==> src/rtl/fp_console_pkg.sv <==
// Shared definitions for the operand console: state codes and default operand size.
package fp_console_pkg;

    localparam int DIGITS_DEF = 4;

    typedef enum logic [2:0] {
        S_IDLE    = 3'd0,
        S_ENTER_A = 3'd1,
        S_ENTER_B = 3'd2,
        S_WAIT    = 3'd3,
        S_SHOW    = 3'd4
    } state_t;

endpackage

==> src/rtl/operand_entry_reg.sv <==
// DIGITS-nibble operand register with one-hot nibble write or shift-in entry.
module operand_entry_reg
    import fp_console_pkg::*;
#(
    parameter int DIGITS = DIGITS_DEF
) (
    input  logic                  clk,
    input  logic                  rst_n,
    input  logic                  clear,
    input  logic                  key_en,
    input  logic [DIGITS-1:0]     sel,
    input  logic [3:0]            key_code,
    output logic [4*DIGITS-1:0]   value
);

    logic [4*DIGITS-1:0] value_d;
    logic                sel_onehot;

    assign sel_onehot = (sel != '0) && ((sel & (sel - DIGITS'(1))) == '0);

    // A multi-hot cursor leaves the operand untouched.
    always_comb begin
        value_d = value;
        if (sel == '0) begin
            value_d = (value << 4) | (4*DIGITS)'(key_code);
        end else if (sel_onehot) begin
            for (int i = 0; i < DIGITS; i++) begin
                if (sel[i]) value_d[4*i +: 4] = key_code;
            end
        end
    end

    always_ff @(posedge clk or negedge rst_n) begin
        if (!rst_n) begin
            value <= '0;
        end else if (clear) begin
            value <= '0;
        end else if (key_en) begin
            value <= value_d;
        end
    end

endmodule

==> src/rtl/fp_operand_console.sv <==
// Operand entry, adder launch with timeout, and result display controller.
module fp_operand_console
    import fp_console_pkg::*;
#(
    parameter int DIGITS  = DIGITS_DEF,
    parameter int TIMEOUT = 15
) (
    input  logic                  clk,
    input  logic                  rst_n,
    input  logic                  key_valid,
    input  logic [3:0]            key_code,
    input  logic [DIGITS-1:0]     digit_sel,
    input  logic                  btn_clear,
    input  logic                  btn_load_a,
    input  logic                  btn_load_b,
    input  logic                  btn_run,
    output logic [4*DIGITS-1:0]   op_a,
    output logic [4*DIGITS-1:0]   op_b,
    output logic                  start,
    input  logic                  done,
    input  logic [4*DIGITS-1:0]   result,
    output logic [4*DIGITS-1:0]   disp_nib,
    output logic [DIGITS-1:0]     disp_blank,
    output logic [2:0]            mode,
    output logic                  busy,
    output logic                  timeout_err
);

    localparam int CNT_W = $clog2(TIMEOUT + 1);

    state_t              state_q, state_d;
    logic [CNT_W-1:0]    cnt_q;
    logic [4*DIGITS-1:0] result_q;
    logic                launch, capture, expire, btn_one;
    logic                key_en_a, key_en_b;

    // Keys land in the operand of the state the cycle started in.
    assign key_en_a = key_valid && (state_q == S_ENTER_A);
    assign key_en_b = key_valid && (state_q == S_ENTER_B);

    operand_entry_reg #(.DIGITS(DIGITS)) u_reg_a (
        .clk      (clk),
        .rst_n    (rst_n),
        .clear    (btn_clear),
        .key_en   (key_en_a),
        .sel      (digit_sel),
        .key_code (key_code),
        .value    (op_a)
    );

    operand_entry_reg #(.DIGITS(DIGITS)) u_reg_b (
        .clk      (clk),
        .rst_n    (rst_n),
        .clear    (btn_clear),
        .key_en   (key_en_b),
        .sel      (digit_sel),
        .key_code (key_code),
        .value    (op_b)
    );

    always_comb begin
        state_d = state_q;
        launch  = 1'b0;
        capture = 1'b0;
        expire  = 1'b0;
        btn_one = ({btn_load_a, btn_load_b, btn_run} == 3'b100) ||
                  ({btn_load_a, btn_load_b, btn_run} == 3'b010) ||
                  ({btn_load_a, btn_load_b, btn_run} == 3'b001);
        if (btn_clear) begin
            state_d = S_IDLE;
        end else begin
            case (state_q)
                S_WAIT: begin
                    // done on the expiry cycle takes precedence over the error
                    if (done) begin
                        capture = 1'b1;
                        state_d = S_SHOW;
                    end else if (cnt_q == CNT_W'(1)) begin
                        expire  = 1'b1;
                        state_d = S_SHOW;
                    end
                end
                default: begin
                    if (btn_one) begin
                        if (btn_load_a && state_q != S_ENTER_A) begin
                            state_d = S_ENTER_A;
                        end else if (btn_load_b && state_q != S_ENTER_B) begin
                            state_d = S_ENTER_B;
                        end else if (btn_run) begin
                            launch  = 1'b1;
                            state_d = S_WAIT;
                        end
                    end
                end
            endcase
        end
    end

    always_ff @(posedge clk or negedge rst_n) begin
        if (!rst_n) begin
            state_q     <= S_IDLE;
            start       <= 1'b0;
            cnt_q       <= '0;
            result_q    <= '0;
            timeout_err <= 1'b0;
        end else begin
            state_q <= state_d;
            start   <= launch;
            if (launch) begin
                cnt_q <= CNT_W'(TIMEOUT);
            end else if (state_q == S_WAIT && cnt_q != '0) begin
                cnt_q <= cnt_q - CNT_W'(1);
            end
            if (btn_clear) begin
                result_q <= '0;
            end else if (capture) begin
                result_q <= result;
            end
            if (btn_clear || launch) begin
                timeout_err <= 1'b0;
            end else if (expire) begin
                timeout_err <= 1'b1;
            end
        end
    end

    always_ff @(posedge clk or negedge rst_n) begin
        if (!rst_n) begin
            disp_nib   <= '0;
            disp_blank <= '0;
        end else begin
            disp_blank <= '0;
            case (state_q)
                S_ENTER_A: disp_nib <= op_a;
                S_ENTER_B: disp_nib <= op_b;
                S_SHOW:    disp_nib <= result_q;
                S_WAIT: begin
                    disp_nib   <= '0;
                    disp_blank <= '1;
                end
                default:   disp_nib <= '0;
            endcase
        end
    end

    assign busy = (state_q == S_WAIT);
    assign mode = 3'(state_q);

endmodule

==> config.mk <==
export PLATFORM = asap7
export DESIGN_NAME = fp_operand_console
export DESIGN_NICKNAME = d
export VERILOG_FILES = /design/src/rtl/fp_console_pkg.sv /design/src/rtl/operand_entry_reg.sv /design/src/rtl/fp_operand_console.sv
export SDC_FILE = /design/constraint.sdc
export NUM_CORES = 1
export LEC_CHECK = 0
export BUFFER_PORTS_ARGS = -buffer_cell BUFx2_ASAP7_75t_R
export CAP_MARGIN = 10
export CORE_MARGIN = 1
export CORE_UTILIZATION = 43
export CORNER = BC
export CTS_BUF_LIST = BUFx4_ASAP7_75t_R BUFx8_ASAP7_75t_R BUFx16f_ASAP7_75t_R
export CTS_CLUSTER_SIZE = 28
export DETAILED_ROUTE_END_ITERATION = 8
export MAX_ROUTING_LAYER = M5
export PLACE_DENSITY_LB_ADDON = 0.08
export REMOVE_ABC_BUFFERS = 1
export SLEW_MARGIN = 30
export SYNTH_ARGS = -nofsm -noshare
export SYNTH_HDL_FRONTEND = slang
export SYNTH_SLANG_ARGS = --single-unit
==> constraint.sdc <==
# times in ps, capacitances in fF
create_clock -name clk -period 175 [get_ports clk]
set_input_delay 35 -clock clk [delete_from_list [all_inputs] [get_ports clk]]
set_output_delay 35 -clock clk [all_outputs]
set_load 0.5 [all_outputs]
==> run_results.csv, run 1 <==
group,metric,value,unit
die,die_w,13.6,um
cells_and_area,insertedDiodeCount,0,
worst_setup_path,cpPeakStageDelay,53,ps
clocking,clk_latency,47,ps
worst_setup_path,required,140,ps
power,p_leak,0.0382,uW
global_route,grt-ovfl-total,0,
global_route,grt_usage,0.122,
timing,hold_viol,0,
drt,dr_wl_m3,675,um
clocking,clock-sinks,74,
die,die-area,186,um2
worst_setup_path,path_class,"register to primary output",
clocking,cts_root_buf,"BUFx4",
clocking,clockBufferDepth,2,
die,start_util,0.444,
synthesis,synth-seq-cells,74,
global_route,grt_pass1_wl,2.15,mm
timing,finalClockSkew,2.61,ps
synthesis,avgSynthCellArea,0.146,um2
cells_and_area,final_cell_mix,"BUFx2, INVx1, DFFASRHQNx1, TIEHIx1, BUFx6f",
clocking,clk_pin_slew,17,ps
timing,drv_slew,0,
drt,wl_m2,520,um
clocking,cts-buffers-inserted,9,
die,die_height,13.6,um
timing,rsz0062_at_grt,"yes",
worst_setup_path,path_common_cell,"BUFx6f",
drt,m4_length,113,um
clocking,h-tree-depth,3,
die,ios,90,
drt,first_iter_violations,77,
worst_setup_path,worstPathCellList,"INVx4 -> OR3x2 -> INVx3 -> BUFx6f -> BUFx6f",
global_route,grt_pass1_vias,4349,
timing,period_needed,200,ps
global_route,grt_max_degree,32,
power,total_power,2310,uW
drt,drc_errors,0,
worst_setup_path,critPathMaxFanout,2,
synthesis,yosysTopAreaCellShare,0.483,
power,ir_worst_vdd,10900,uV
synthesis,synth_ff_type,"DFFASRHQNx1",
drt,routed_wl,1.37,mm
worst_setup_path,crit_buf_inv,4,
worst_setup_path,cp_data_arrival_time,165,ps
drt,viasPerCell,6.40,
synthesis,synthesis.area,58.1,um2
timing,setup_viol,61,
worst_setup_path,crit_path_start_kind,"register",
hold_path,hp-class,"input pin to asynchronous set/reset pin",
timing,setup_tns,-464,ps
timing,slew_headroom,0.791,
cells_and_area,drive_gt1_frac,0.397,
synthesis,yosysSeqAreaShare,0.483,
synthesis,async_flop_share,1.00,
cells_and_area,mostFrequentLayoutCell,"BUFx2",
synthesis,synthTopCellsByArea,"DFFASRHQNx1, OAI22x1, INVx1",
synthesis,synth_top_area_cell,"DFFASRHQNx1",
drt,firstDrtPassIters,3,
timing,post-route-period-util,1.14,
placement,io_buffers,89,
synthesis,yosysUniqueCellTypes,37,
clocking,cts_tree,"built",
timing,whs,5.99,ps
timing,tightest_slew,66.9,ps
synthesis,syn_inst,398,
placement,place_area,72.6,um2
drt,drtAntennaViolNets,0,
drt,wire_per_inst,1.93,um
worst_setup_path,rrSetupSlack,-22,ps
run_status,outcome,"finished with violations",
timing,clock.fmax,5.01,GHz
worst_setup_path,cpMaxStageDelayCell,"DFFASRHQNx1",
run,maxCapViolCount,0,
cells_and_area,fin_nets,653,
worst_setup_path,end_kind,"primary output",
run_status,violations,"setup timing",
synthesis,yosys_warnings,1,
die,core_area,131,um2
die,rows,42,
power,power.density,29200,nW/um2
drt,via_count,4539,
placement,gp_congestion,0.606,
cells_and_area,syn2layout_area_growth,35.9,%
timing,fin_ws,-24.7,ps
placement,dp_hpwl,1.04,mm
worst_setup_path,path_delay_family,"flip-flops",
cells_and_area,finalInstanceArea,79.0,um2
per-layer routing:
| layer | vias to the layer above | global-route usage | share of wire |
|---|---|---|---|
| M7 | - | - | 0 |
| M6 | 0 | - | 0 |
| M5 | 0 | 0.0352 | 0.041 |
| M4 | 56 | 0.0269 | 0.083 |
| M3 | 273 | 0.190 | 0.49 |
| M2 | 2500 | 0.206 | 0.38 |
| M1 | 1710 | - | - |
cells by family after synthesis:
group                     after synthesis  share of synthesized area
xor gates and xnor gates                1                    0.00276
buffers and inverters                 105                      0.102
other                                   1                   0.000752
DFF                                    74                      0.483
and+or+nand+nor                        77                      0.127
AOI/OAI and AO/OA                     140                      0.285
worst paths after layout:
path	cells past startpoint	to	start
max	5	busy	mode[2]
min	2	u_reg_b.value[3]	rst_n
max reg2reg	8	mode[2]	mode[2]
min reg2reg	1	cnt_q[3]	cnt_q[3]
max in group asynchronous	3	disp_nib[6]	rst_n
min in group clk	2	result_q[0]	result[0]
sequential cells by signal, summed over array words and instances, names as in the netlist:
signal         count
disp_nib          16
result_q          16
u_reg_a.value     16
u_reg_b.value     16
cnt_q              4
mode               3
disp_blank         1
start              1
timeout_err        1
timing repair:
action | in CTS | in global routing
pin swaps | 22 | 26
hold buffers | 9 | 0
endpoints found under the setup margin | 58 | 75
resized for setup | 39 | 28
setup buffers | 17 | 5
gates cloned | 0 | 1
endpoints found under the hold margin | 24 | 0
Yosys cell counts (2+ instances only):
cell         count
DFFASRHQNx1     74
AND2x4           2
INVx1           77
NOR2x1          15
AO21x2           3
OR3x1           10
AND2x2           6
NAND2x2          3
AOI22x1          2
AND5x1           2
OAI21x1         19
BUFx4f           2
AOI211x1         2
BUFx2           11
OA21x2          11
AND3x1          10
AO21x1          36
BUFx6f           4
NAND2x1         18
OR2x2            3
INVx4            3
OA31x2           2
AOI21x1          4
AO22x1          24
OA211x2         11
OAI22x1         25
AND4x1           3
BUFx3            7
area by class of cell:
class | count | area [um2]
clock buffer | 12 | 1.22
clock inverter | 3 | 0.204
fill | 730 | 52.0
inverter | 81 | 3.76
multi-input combinational | 218 | 25.2
sequential | 74 | 28.1
tap | 84 | 2.45
tie | 74 | 3.24
timing repair buffer | 163 | 14.9
where the power goes:
part / switching, uW / internal (uW) / leakage, uW / total (uW)
clock network: 219 / 171 / 0.00104 / 390
logic: 542 / 635 / 0.0292 / 1180
registers: 88.0 / 651 / 0.00794 / 739
per-stage QoR:
| stage | util | setup WS (ps) | std cells |
|---|---|---|---|
| after CTS | 0.593 | -24.6 | 704 |
| after floorplan | - | -48.5 | 447 |
| after global placement | 0.554 | -11.0 | 664 |
| after global routing | 0.603 | -31.3 | 709 |
| final | 0.603 | -24.7 | 709 |
| after detailed placement | 0.554 | -13.9 | 664 |
(Power assumes the default switching activity.)
==> run 2, diff against run 1 <==
- ABC_AREA: unset -> 1
==> run_results.csv, run 2 <==
group,metric,value,unit
run_status,outcome,"finished with violations",
run_status,violations,"setup timing",
cells_and_area,fin_nets,732,
synthesis,yosysTopAreaCellShare,0.427,
cells_and_area,mostFrequentLayoutCell,"BUFx2",
drt,wire_per_inst,1.89,um
worst_setup_path,path_common_cell,"BUFx3",
synthesis,syn_inst,473,
placement,dp_cells,753,
drt,via_count,4832,
cells_and_area,n_fill_cell,836,
power,power.density,29000,nW/um2
global_route,grt_max_degree,25,
synthesis,synth_top_area_cell,"DFFASRHQNx1",
drt,m4_length,96,um
run,maxCapViolCount,0,
placement,io_buffers,89,
drt,dr_wl_m3,776,um
die,start_util,0.439,
synthesis,async_flop_share,1.00,
cells_and_area,final_cell_mix,"BUFx2, INVx1, DFFASRHQNx1, TIEHIx1, AOI21x1",
cells_and_area,regArea,28.1,um2
cells_and_area,finish.utilization,0.585,
synthesis,yosysSeqAreaShare,0.427,
die,die-area,206,um2
global_route,grt-ovfl-total,0,
cells_and_area,drive_gt1_frac,0.345,
timing,post-route-period-util,1.11,
worst_setup_path,end_kind,"primary output",
clocking,clock-sinks,74,
drt,firstDrtPassIters,3,
worst_setup_path,cp_data_arrival_time,160,ps
worst_setup_path,rrSetupSlack,-12,ps
drt,viasPerCell,6.08,
timing,hold_viol,0,
timing,rsz0062_at_grt,"yes",
placement,gp_congestion,0.597,
synthesis,synthesis.area,65.7,um2
timing,finalClockSkew,3.57,ps
synthesis,yosys.area_share.simple,0.272,
die,ios,90,
synthesis,synth_common_cells,"INVx1, DFFASRHQNx1, AOI21x1, NOR2x1, NAND2x1",
drt,drc_errors,0,
synthesis,synthAdderAreaFrac,0,
timing,period_needed,195,ps
synthesis,synth_ff_type,"DFFASRHQNx1",
timing,slew_headroom,0.700,
cells_and_area,syn2layout_area_growth,33.3,%
worst_setup_path,critPathMaxFanout,2,
synthesis,synth-seq-cells,74,
power,ir_worst_vdd,8180,uV
drt,drtAntennaViolNets,0,
synthesis,synth_compound_area_frac,0.210,
global_route,grt_pass1_wl,2.39,mm
power,p_leak,0.0447,uW
placement,place_area,81.3,um2
cells_and_area,insertedDiodeCount,0,
worst_setup_path,required,140,ps
clocking,clk_latency,48,ps
cells_and_area,finalInstanceArea,87.5,um2
clocking,clk_pin_slew,18,ps
clocking,h-tree-depth,3,
synthesis,synthTopCellsByArea,"DFFASRHQNx1, AOI21x1, NOR2x1",
timing,fin_ws,-19.8,ps
worst_setup_path,worstPathCellList,"BUFx3 -> BUFx6f -> NOR3x2 -> BUFx3 -> BUFx3",
cells_and_area,instances_no_fill,795,
worst_setup_path,cpMaxStageDelayCell,"DFFASRHQNx1",
synthesis,yosysUniqueCellTypes,26,
synthesis,synth_xor_area_frac,0,
worst_setup_path,crit_path_start_kind,"register",
clocking,cts_tree,"built",
die,rows,45,
drt,first_iter_violations,92,
timing,setup_viol,40,
global_route,grt_pass1_vias,4675,
drt,wl_m2,577,um
synthesis,avgSynthCellArea,0.139,um2
synthesis,yosys_warnings,1,
clocking,cts_root_buf,"BUFx4",
die,die_height,14.4,um
die,core_area,150,um2
clocking,clockBufferDepth,2,
cells_and_area,multi_input_area,33.5,um2
synthesis,synth_comb_area_leader,"simple AND/OR/NAND/NOR gates",
synthesis,synth.most_common_cell,"INVx1",
die,die_w,14.4,um
timing,drv_slew,0,
placement,dp_hpwl,1.16,mm
timing,tightest_slew,95.9,ps
power,total_power,2530,uW
clocking,cts-buffers-inserted,9,
drt,routed_wl,1.51,mm
hold_path,hp-class,"input pin to register",
worst_setup_path,path_class,"register to primary output",
worst_setup_path,cpPeakStageDelay,44,ps
global_route,grt_usage,0.121,
timing,clock.fmax,5.13,GHz
run 2: metrics by stage:
step | worst slack [ps] | TNS, ps | hold WS, ps
floorplan | -41.0 | -1276 | 18.1
global placement | -8.84 | -258 | 42.4
CTS | -21.0 | -199 | 6.82
detailed placement | -9.45 | -299 | 44.3
global route | -26.7 | -443 | 5.31
finish | -19.8 | -258 | 8.42
run 2: final timing paths:
check | start | to | depth (start not counted)
setup / recovery | mode[1] | busy | 5
hold reg to reg | cnt_q[3] | cnt_q[3] | 1
min in group asynchronous | rst_n | disp_nib[1] | 2
setup reg to reg | mode[2] | u_reg_b.value[5] | 8
max in group asynchronous | rst_n | disp_nib[15] | 3
hold / removal | result[0] | result_q[0] | 3
run 2: cells by family after synthesis:
| group | Yosys count |
|---|---|
| other | 1 |
| and+or+nand+nor | 170 |
| buffers and inverters | 108 |
| DFF | 74 |
| AOI/OAI and AO/OA | 120 |
run 2: area by class of cell:
cell class	count	share of cell area
well taps	90	0.0300
flip-flops and latches	74	0.321
tie cells	74	0.0370
multi-input cells	292	0.383
clock buffers	12	0.0157
clock inverters	4	0.00350
repair buffers	161	0.165
inverters	88	0.0455
run 2: worst max-delay path: cells and delay by family, from the launching register on:
family                 cells  cell delay (ps)
buffers and inverters      4               60
DFF                        1               44
and+or+nand+nor            1                8
run 2: power breakdown:
group          switching [uW]  internal [uW]  leakage [uW]
Clock                     237            200       0.00128
Sequential               76.4            784       0.00831
Combinational             675            563        0.0351
Total                     988           1550        0.0447
run 2: what timing repair did:
action / 4_1_cts / 5_1_grt
setup endpoints to repair: 48 / 47
cloned: 2 / 0
setup buffers: 11 / 6
endpoints found under the hold margin: 13 / 0
pin swaps: 16 / 22
resized for setup: 32 / 8
hold buffers: 9 / 0
run 2: layer usage:
metal	vias to the layer above	track usage	share of wire
M2	2684	0.205	0.38
M6	0	-	0
M1	1867	-	-
M3	222	0.194	0.52
M5	0	0.0327	0.036
M7	-	-	0
M4	59	0.0200	0.064
